File: src/rtl/ps2_host_tx.sv
// PS/2 host-to-device transmitter: inhibits the bus, issues request-to-send,
// shifts one command byte out on device clock edges and checks the acknowledge.
//
// state     | meaning
// ----------+---------------------------------------------------------
// IDLE      | lines released, waiting for start
// INHIBIT   | clock held low for INHIBIT_CYCLES
// RTS       | clock and data held low (start bit) for RTS_CYCLES
// BITS      | clock released, data bits/parity/stop follow device edges
// ACK       | waiting for device acknowledge on the 11th falling edge
// WAIT_IDLE | waiting for both lines to return high
// DONE      | one-cycle done pulse
// ERR       | one-cycle err pulse (timeout or missing acknowledge)
module ps2_host_tx #(
    parameter int INHIBIT_CYCLES = 10000,
    parameter int RTS_CYCLES     = 100,
    parameter int TIMEOUT_CYCLES = 200000
) (
    input  logic       clk,
    input  logic       reset,
    input  logic       start,
    input  logic [7:0] data,
    input  logic       PS2Clk,
    input  logic       PS2Data,
    output logic       ps2_clk_oe,
    output logic       ps2_data_oe,
    output logic       busy,
    output logic       done,
    output logic       err
);

    localparam int MAX_AB     = (INHIBIT_CYCLES > TIMEOUT_CYCLES) ? INHIBIT_CYCLES : TIMEOUT_CYCLES;
    localparam int MAX_CYCLES = (MAX_AB > RTS_CYCLES) ? MAX_AB : RTS_CYCLES;
    localparam int CW         = $clog2(MAX_CYCLES + 1);

    localparam logic [CW-1:0] INHIBIT_LOAD = CW'(INHIBIT_CYCLES - 1);
    localparam logic [CW-1:0] RTS_LOAD     = CW'(RTS_CYCLES - 1);
    localparam logic [CW-1:0] TIMEOUT_LOAD = CW'(TIMEOUT_CYCLES - 1);
    localparam logic [CW-1:0] CNT_ONE      = CW'(1);

    typedef enum logic [2:0] {
        IDLE, INHIBIT, RTS, BITS, ACK, WAIT_IDLE, DONE, ERR
    } state_t;

    state_t        state;
    logic [9:0]    frame;
    logic [3:0]    bit_idx;
    logic [CW-1:0] cnt;
    logic [1:0]    clk_sync;
    logic [1:0]    data_sync;
    logic          clk_prev;
    logic          fe;

    assign fe = clk_prev & ~clk_sync[1];

    always_ff @(posedge clk) begin
        if (!reset) begin
            state       <= IDLE;
            frame       <= '0;
            bit_idx     <= '0;
            cnt         <= '0;
            clk_sync    <= 2'b11;
            data_sync   <= 2'b11;
            clk_prev    <= 1'b1;
            ps2_clk_oe  <= 1'b0;
            ps2_data_oe <= 1'b0;
            busy        <= 1'b0;
            done        <= 1'b0;
            err         <= 1'b0;
        end else begin
            clk_sync  <= {clk_sync[0], PS2Clk};
            data_sync <= {data_sync[0], PS2Data};
            clk_prev  <= clk_sync[1];
            done      <= 1'b0;
            err       <= 1'b0;

            case (state)
                IDLE: begin
                    if (start) begin
                        frame      <= {1'b1, ~^data, data};
                        cnt        <= INHIBIT_LOAD;
                        ps2_clk_oe <= 1'b1;
                        busy       <= 1'b1;
                        state      <= INHIBIT;
                    end
                end
                INHIBIT: begin
                    if (cnt == '0) begin
                        ps2_data_oe <= 1'b1;
                        cnt         <= RTS_LOAD;
                        state       <= RTS;
                    end else begin
                        cnt <= cnt - CNT_ONE;
                    end
                end
                RTS: begin
                    if (cnt == '0) begin
                        ps2_clk_oe <= 1'b0;
                        bit_idx    <= '0;
                        cnt        <= TIMEOUT_LOAD;
                        state      <= BITS;
                    end else begin
                        cnt <= cnt - CNT_ONE;
                    end
                end
                BITS: begin
                    if (fe) begin
                        ps2_data_oe <= ~frame[bit_idx];
                        bit_idx     <= bit_idx + 4'd1;
                        cnt         <= TIMEOUT_LOAD;
                        if (bit_idx == 4'd9)
                            state <= ACK;
                    end else if (cnt == '0) begin
                        ps2_clk_oe  <= 1'b0;
                        ps2_data_oe <= 1'b0;
                        busy        <= 1'b0;
                        err         <= 1'b1;
                        state       <= ERR;
                    end else begin
                        cnt <= cnt - CNT_ONE;
                    end
                end
                ACK: begin
                    // acknowledge is the device pulling data low on this edge
                    if (fe) begin
                        cnt <= TIMEOUT_LOAD;
                        if (data_sync[1]) begin
                            ps2_clk_oe  <= 1'b0;
                            ps2_data_oe <= 1'b0;
                            busy        <= 1'b0;
                            err         <= 1'b1;
                            state       <= ERR;
                        end else begin
                            state <= WAIT_IDLE;
                        end
                    end else if (cnt == '0) begin
                        ps2_clk_oe  <= 1'b0;
                        ps2_data_oe <= 1'b0;
                        busy        <= 1'b0;
                        err         <= 1'b1;
                        state       <= ERR;
                    end else begin
                        cnt <= cnt - CNT_ONE;
                    end
                end
                WAIT_IDLE: begin
                    if (clk_sync[1] && data_sync[1]) begin
                        busy  <= 1'b0;
                        done  <= 1'b1;
                        state <= DONE;
                    end else if (cnt == '0) begin
                        ps2_clk_oe  <= 1'b0;
                        ps2_data_oe <= 1'b0;
                        busy        <= 1'b0;
                        err         <= 1'b1;
                        state       <= ERR;
                    end else begin
                        cnt <= cnt - CNT_ONE;
                    end
                end
                DONE:    state <= IDLE;
                ERR:     state <= IDLE;
                default: state <= IDLE;
            endcase
        end
    end

endmodule
File: config.mk
export PLATFORM = asap7
export DESIGN_NAME = ps2_host_tx
export DESIGN_NICKNAME = d
export VERILOG_FILES = /design/src/rtl/ps2_host_tx.sv
export SDC_FILE = /design/constraint.sdc
export NUM_CORES = 1
export LEC_CHECK = 0
export BUFFER_PORTS_ARGS = -buffer_cell BUFx2_ASAP7_75t_R
export CORE_ASPECT_RATIO = 0.7
export CORE_MARGIN = 0.5
export CORE_UTILIZATION = 55
export CORNER = TC
export CTS_CLUSTER_DIAMETER = 50
export CTS_CLUSTER_SIZE = 8
export DETAILED_ROUTE_END_ITERATION = 16
export PLACE_DENSITY = 0.78
export SYNTH_ARGS = -nofsm -noshare
export SYNTH_HDL_FRONTEND = slang
export SYNTH_SLANG_ARGS = --single-unit
export TNS_END_PERCENT = 100
File: constraint.sdc
# times in ps, capacitances in fF
create_clock -name clk -period 310 [get_ports clk]
set_clock_uncertainty 20 [all_clocks]
set_input_delay 31 -clock clk [delete_from_list [all_inputs] [get_ports clk]]
set_output_delay 31 -clock clk [all_outputs]
set_load 1 [all_outputs]
==> metrics.txt, run 1 <==
status finished clean; register share of total power 29.6%; synth-to-layout area growth 23.33%; WP data arrival 343 ps; # IOs 18; Min-Delay Path Depth 3; Wirelength per Cell approximately 1.9 um; die area 91.19 um^2; post-route setup TNS 0 ps; switching share of power 37.75%; hpwl dp between 600 and 700 um; # setup viols final 0; largest net degree at the start of global routing 23; WL M3 385 um; DRT M2 WL 374 um; diode count 0; fill count 376; Worst R2R Path Depth 6; Cell Rows 26; die width 11.20 um; final WL 888 um; CORE AREA 71.27 um^2; crit end category register; synthesized area per cell between 0.1 and 0.15 um^2; clk slew on worst S/H paths 41 ps; Ys Warns 1; post-synth top area cell DFFHQNx1; DR WL M4 118 um; synth top area cells DFFHQNx1 33%, OA211x2 9.0%, NAND2x1 6.3%; slew margin rel. 64.71%; Critical Path RT 347 ps; Remaining DRCs 0; Pint 0.5875 mW; Die Y 8.141 um; FF-to-FF End cnt[7]; critical path class register to register; Min-Delay Endpoint clk_prev; Hold Slack about 1.0 ps; commonest cells in the netlist 45 x DFFHQNx1, 31 x OA211x2, 29 x NAND2x1, 27 x INVx1, 25 x AO21x1; most frequent cell after synthesis DFFHQNx1; Final nets between 400 and 500; clk root buf BUFx2; CTS buffer count 5; NetSw 0.3563 mW; share of cells above drive strength 1 46.91%; clock buffer depth 2; Hold Path Class primary input to register; drt first pass iters 4; Tmin final about 300 ps; CP Max Fanout 6; Initial Utilization 56.22%; Yosys cell types 31; vias per std cell 7.505; Seq cells post-synth 45; max cap viols 0; syn_nets 333; Slew @ Worst Pin 112.9 ps; Top FF cell, synth DFFHQNx1; RSZ-0062 raised after global routing true; reg2reg setup slack 3 ps; IR Drop Worst-Case VDD between 0.009 and 0.01 V; Total GRT Usage about an eighth; gpl congestion 0.5832; IO Port Bufs 17; CTS tree built; max-slew violation total from the final report 0; antenna-violating nets left 0; Power Density 19100 nW/um^2; Startpoint Class register; number of global-route vias before repair 3085; final worst-path cycle share 98.92%; post-synth top area share 32.75%; Final Hold Viols 0; Seq/Total Area, Yosys 32.75%; synthesized cell area approximately 40 um^2; Fmax between 3000 and 4000 MHz; Lkg Pwr 47.00 nW; H-Tree Depth 2; via count of the routed design 3430; clock network power share 10.4%; GRT overflow 0; Combinational Power Share between 60% and 70%; first-pass GRT wire length roughly 1400 um; Skew-Pair Late Insertion Delay 58 ps; reg2reg start cnt[2]; Sink Count 45; 1st-iter DRT viols approximately 110; Hold Startpoint reset; Post-synth ARST share 0%; Gate Count Post-Synth 320
## power groups by stage
stage	Clock, mW	Combinational (mW)	Sequential, mW
after floorplan	0	0.396	0.294
after global placement	0	0.528	0.287
after detailed placement	0	0.534	0.287
after CTS	0.0984	0.543	0.278
after global routing	0.102	0.587	0.281
final	0.0979	0.567	0.279
## metal layers
| metal | part of all wire [%] | GRT usage, % |
|---|---|---|
| M2 | 42 | 33.15 |
| M7 | 0 | 0 |
| M5 | 1.2 | 2.142 |
| M3 | 43 | 21.12 |
| M4 | 13 | 4.234 |
| M6 | 0 | 0 |
## area by class of cell
class,count,area (um^2),share of cell area [%]
Timing Repair Buffer,93,7.990,16.17
Clock buffer,8,0.8019,1.623
Tap cell,52,1.516,3.069
Sequential cell,45,13.12,26.56
Multi-Input combinational cell,231,24.74,50.07
Inverter,28,1.239,2.508
## how the worst max path moves through the flow
stage                  start     endpoint  slack, ps  depth (start not counted)
global placement      cnt[3]  ps2_data_oe          8                          6
detailed placement    cnt[3]     state[1]          3                          6
floorplan             cnt[1]     state[1]      -0.02                          6
CTS                 state[1]     state[0]          3                          7
finish                cnt[2]       cnt[7]          3                          6
global route        state[1]     state[0]         -2                          7
## layout by cell type (no fill, tap or decap), drive strengths merged
master  Yosys  layout
NAND3       4       4
AND5        4       4
OA211      31      31
OR4         4       4
AO221       1       1
AOI211      4       4
OA222       1       1
OR3        11      11
NOR2       12      12
OA21       19      19
AOI21      11      11
XNOR2      11      11
OR5         3       3
AND2       13      13
AND3       18      18
AND4       14      14
BUF        16     101
AOI221      1       1
OR2         6       6
NAND2      29      29
AO21       25      25
AO32        6       6
DFFHQN     45      45
OAI21       3       3
INV        28      28
## state kept, by name, indices dropped and copies added, names as in the netlist, 2 cells and up
name and cells:
bit_idx 4, clk_sync 2, cnt 18, data_sync 2, frame 10, state 3
## worst max-delay path, cell delays in order (launching register included)
cell and delay, ps:
DFFHQNx1 67, AND5x2 47, AND4x2 50, AND3x4 38, OA211x2 30, NOR2x1 17, OA211x2 37
## cells by family after synthesis
kind of cell | count (synthesis) | synth area share, %
AOI/OAI and AO/OA | 102 | 28.20
xor gates and xnor gates | 11 | 4.403
buffers and inverters | 44 | 6.077
and+or+nand+nor | 118 | 28.57
DFF | 45 | 32.75
## per-stage QoR
stage                     worst slack, ps  cells  instance area [um^2]  utilization, %  power [mW]
final                               3.356    457                 49.41           69.33      0.9438
after global routing               -2.405    457                 49.41           69.33      0.9705
after CTS                           3.223    452                 48.76           68.41      0.9198
after detailed placement            2.514    422                 46.34           65.02      0.8207
after global placement              7.590    422                 46.34           65.02      0.8154
after floorplan                  -0.01699    320                 40.14               -      0.6895
## timing repair
item | 4_1_cts | 5_1_grt
endpoints found under the hold margin | 19 | 0
setup endpoints to repair | 3 | 9
pin swaps | 1 | 4
setup buffers | 1 | 5
gates resized for setup | 0 | 4
hold buffers | 21 | 0
Note: power is estimated with default switching activity, not from simulation.
==> run 2, diff against run 1 <==
Settings changed: CAP_MARGIN from default to 20, CELL_PAD_IN_SITES_DETAIL_PLACEMENT from default to 1, CELL_PAD_IN_SITES_GLOBAL_PLACEMENT from default to 2, CORE_UTILIZATION 55 to 36, PLACE_DENSITY 0.78 to default, PLACE_DENSITY_LB_ADDON from default to 0.1, SKIP_LAST_GASP from default to 1.
==> run 2 against run 1 <==
Net effect:
- the flow now finishes with violations (setup timing)
- non-clock buffer count is 6 higher
- cell count up 3.9%
- utilization decreased by 23 points
- clock power down 2.5%
- total power rose by 2.3%
- critical path depth increased by 1
- global-route usage shrank 2.7 points
- sequential power hardly changed
- worst setup slack worse by 11 ps
- hold slack gained 1.3 ps
- sequential cell count unchanged
- die area rose by 47%
- critical endpoint unchanged
==> metrics.txt, run 2 (synthesis gave the netlist of run 1 again) <==
status complete, but fails checks; failing checks setup timing; Total GRT Usage 9.626% (-2.7 points); Remaining DRCs 0 (unchanged); 1st-iter DRT viols 68 (-39%); GRT overflow 0 (unchanged); CP Max Fanout 6 (unchanged); slowest stage delay, CP 61 ps (-5 ps); most frequent cells in the layout 56 x BUFx3, 44 x DFFHQNx1, 39 x BUFx2, 31 x OA211x2, 28 x NAND2x1; share of cells above drive strength 1 48.66% (+1.7 points); first-pass GRT wire length 1593 um (+12%); crit-path cells AND5x2 > AND4x2 > BUFx3 > AND3x4 > OA211x2 > NOR2x2 > OA211x2; Die Y 9.826 um (+21%); clk slew on worst S/H paths 27 ps (-15 ps); critical path class register to register; Slew @ Worst Pin 118.3 ps (+5.368 ps); IO Port Bufs 17 (unchanged); Lkg Pwr 48.43 nW (+3.0%); RSZ-0062 raised after global routing true; buffers plus inverters on the worst setup path 1 (+1); clock buffer depth 2 (unchanged); Critical Path RT 344 ps (-3 ps); Hold Path Class primary input to register; CTS buffer count 5 (unchanged); Final nets 423 (+1.4%); cell family with most CP delay simple AND/OR/NAND/NOR gates; max FFs per register 18 (unchanged); Power Density 19150 nW/um^2 (+0.28%); dpl cells 438 (+3.8%); WL M3 437 um (+14%); fill count 740 (+97%); # IOs 18 (unchanged); via count of the routed design 3464 (+0.99%); Startpoint Class register; vias per std cell 7.293 (-2.8%); # setup viols final 7 (+7); Final Hold Viols 0 (unchanged); drt first pass iters 2 (-2); slew margin rel. 63.04% (-1.7 points); commonest non-fill, non-tap cell in the layout BUFx3; antenna-violating nets left 0 (unchanged); Sink Count 45 (unchanged); Reg area 13.14 um^2 (+0.11%); Initial Utilization 37.02% (-19 points); number of global-route vias before repair 3165 (+2.6%); max-slew violation total from the final report 0 (unchanged); DR WL M4 50 um (-58%); die area 133.7 um^2 (+47%); largest net degree at the start of global routing 22 (-4.3%); Cell Rows 32 (+23%); IR Drop Worst-Case VDD 0.003643 V (-63%); post-route setup slack -7.681 ps (-11.04 ps); clk root buf BUFx4; Top reg by flops cnt; final worst-path cycle share 102.5% (+3.6 points); Wirelength per Cell 2.171 um (+12%); crit end category register; WP data arrival 351 ps (+8 ps); Slowest cell on crit path DFFHQNx1; biggest registers after layout cnt (18), frame (10), bit_idx (4); CTS tree built; footprint of the multi-input gates 24.86 um^2 (+0.47%); most frequent CP cell OA211x2; H-Tree Depth 2 (unchanged); Layout Cells excl Fill 475 (+3.9%); hpwl dp 752.1 um (+15%); max cap viols 0 (unchanged); Place WS -10.52 ps (-13.03 ps); Tmin final 317.7 ps (+11.04 ps); synth-to-layout area growth 25.80%; gpl congestion 0.5359 (-8.1%); CORE AREA 108.2 um^2 (+52%); Fmax 3148 MHz (-3.5%); final WL 1031 um (+16%); diode count 0 (unchanged); die width 13.61 um (+21%); DRT M2 WL 530 um (+42%); Skew-Pair Late Insertion Delay 58 ps (about the same)
==> run 2: cell count changes in the layout (fill, tap and decap cells not counted), moves of 2 or more <==
cell / delta
BUFx3: +8
BUFx4: +5
BUFx2: -4
BUFx4f: -2
==> run 2: repair_timing <==
item	in CTS	in global routing
setup buffers	4	6
resized for setup	3	8
pin swaps	3	6
setup endpoints to repair	12	15
hold endpoints to repair	14	5
hold buffers	14	5
==> run 2: area by class of cell <==
cell class | instances | area share (%)
inverter | 28 | 2.517
multi-input combinational | 231 | 49.32
tap | 64 | 3.703
timing repair buffer | 99 | 16.95
sequential | 45 | 26.06
clock buffer | 8 | 1.446
==> run 2: worst register-to-register path, delay by kind of cell (launching register included) <==
| kind | cells | stage delay (ps) |
|---|---|---|
| flops | 1 | 61 |
| buf+inv | 1 | 23 |
| simple gates | 4 | 141 |
| compound gates | 2 | 68 |
==> run 2: per-stage QoR <==
stage	utilization, %	cell area, um^2	setup TNS (ps)	total power [mW]	hold WS [ps]
floorplan	-	40.14	-0.01699	0.6895	21.12
global placement	43.24	46.80	-44.41	0.8298	26.04
detailed placement	43.24	46.80	-34.72	0.8309	26.39
CTS	45.30	49.03	-8.445	0.9379	0.01912
global route	46.57	50.40	-78.69	0.9984	0.3888
finish	46.57	50.40	-31.30	0.9654	2.360
==> run 2: metal layers <==
| metal | GRT usage [%] | part of all wire, % |
|---|---|---|
| M7 | 0 | 0 |
| M3 | 16.18 | 42 |
| M5 | 1.694 | 1.3 |
| M4 | 2.063 | 4.8 |
| M6 | 0 | 0 |
| M2 | 27.38 | 51 |
==> run 2: where the power goes <==
group          switching, mW  total [mW]  internal (mW)
logic                  0.276       0.590          0.314
clock network         0.0567      0.0955         0.0389
registers             0.0320       0.280          0.248
==> run 2: path summary, 6_finish.rpt <==
kind,endpoint,from,slack [ps],depth (start not counted)
hold reg to reg,clk_sync[1],clk_sync[0],26,1
setup / recovery,cnt[7],cnt[3],-8,7
setup reg to reg,cnt[7],cnt[3],-8,7
hold / removal,frame[4],data[4],2,3
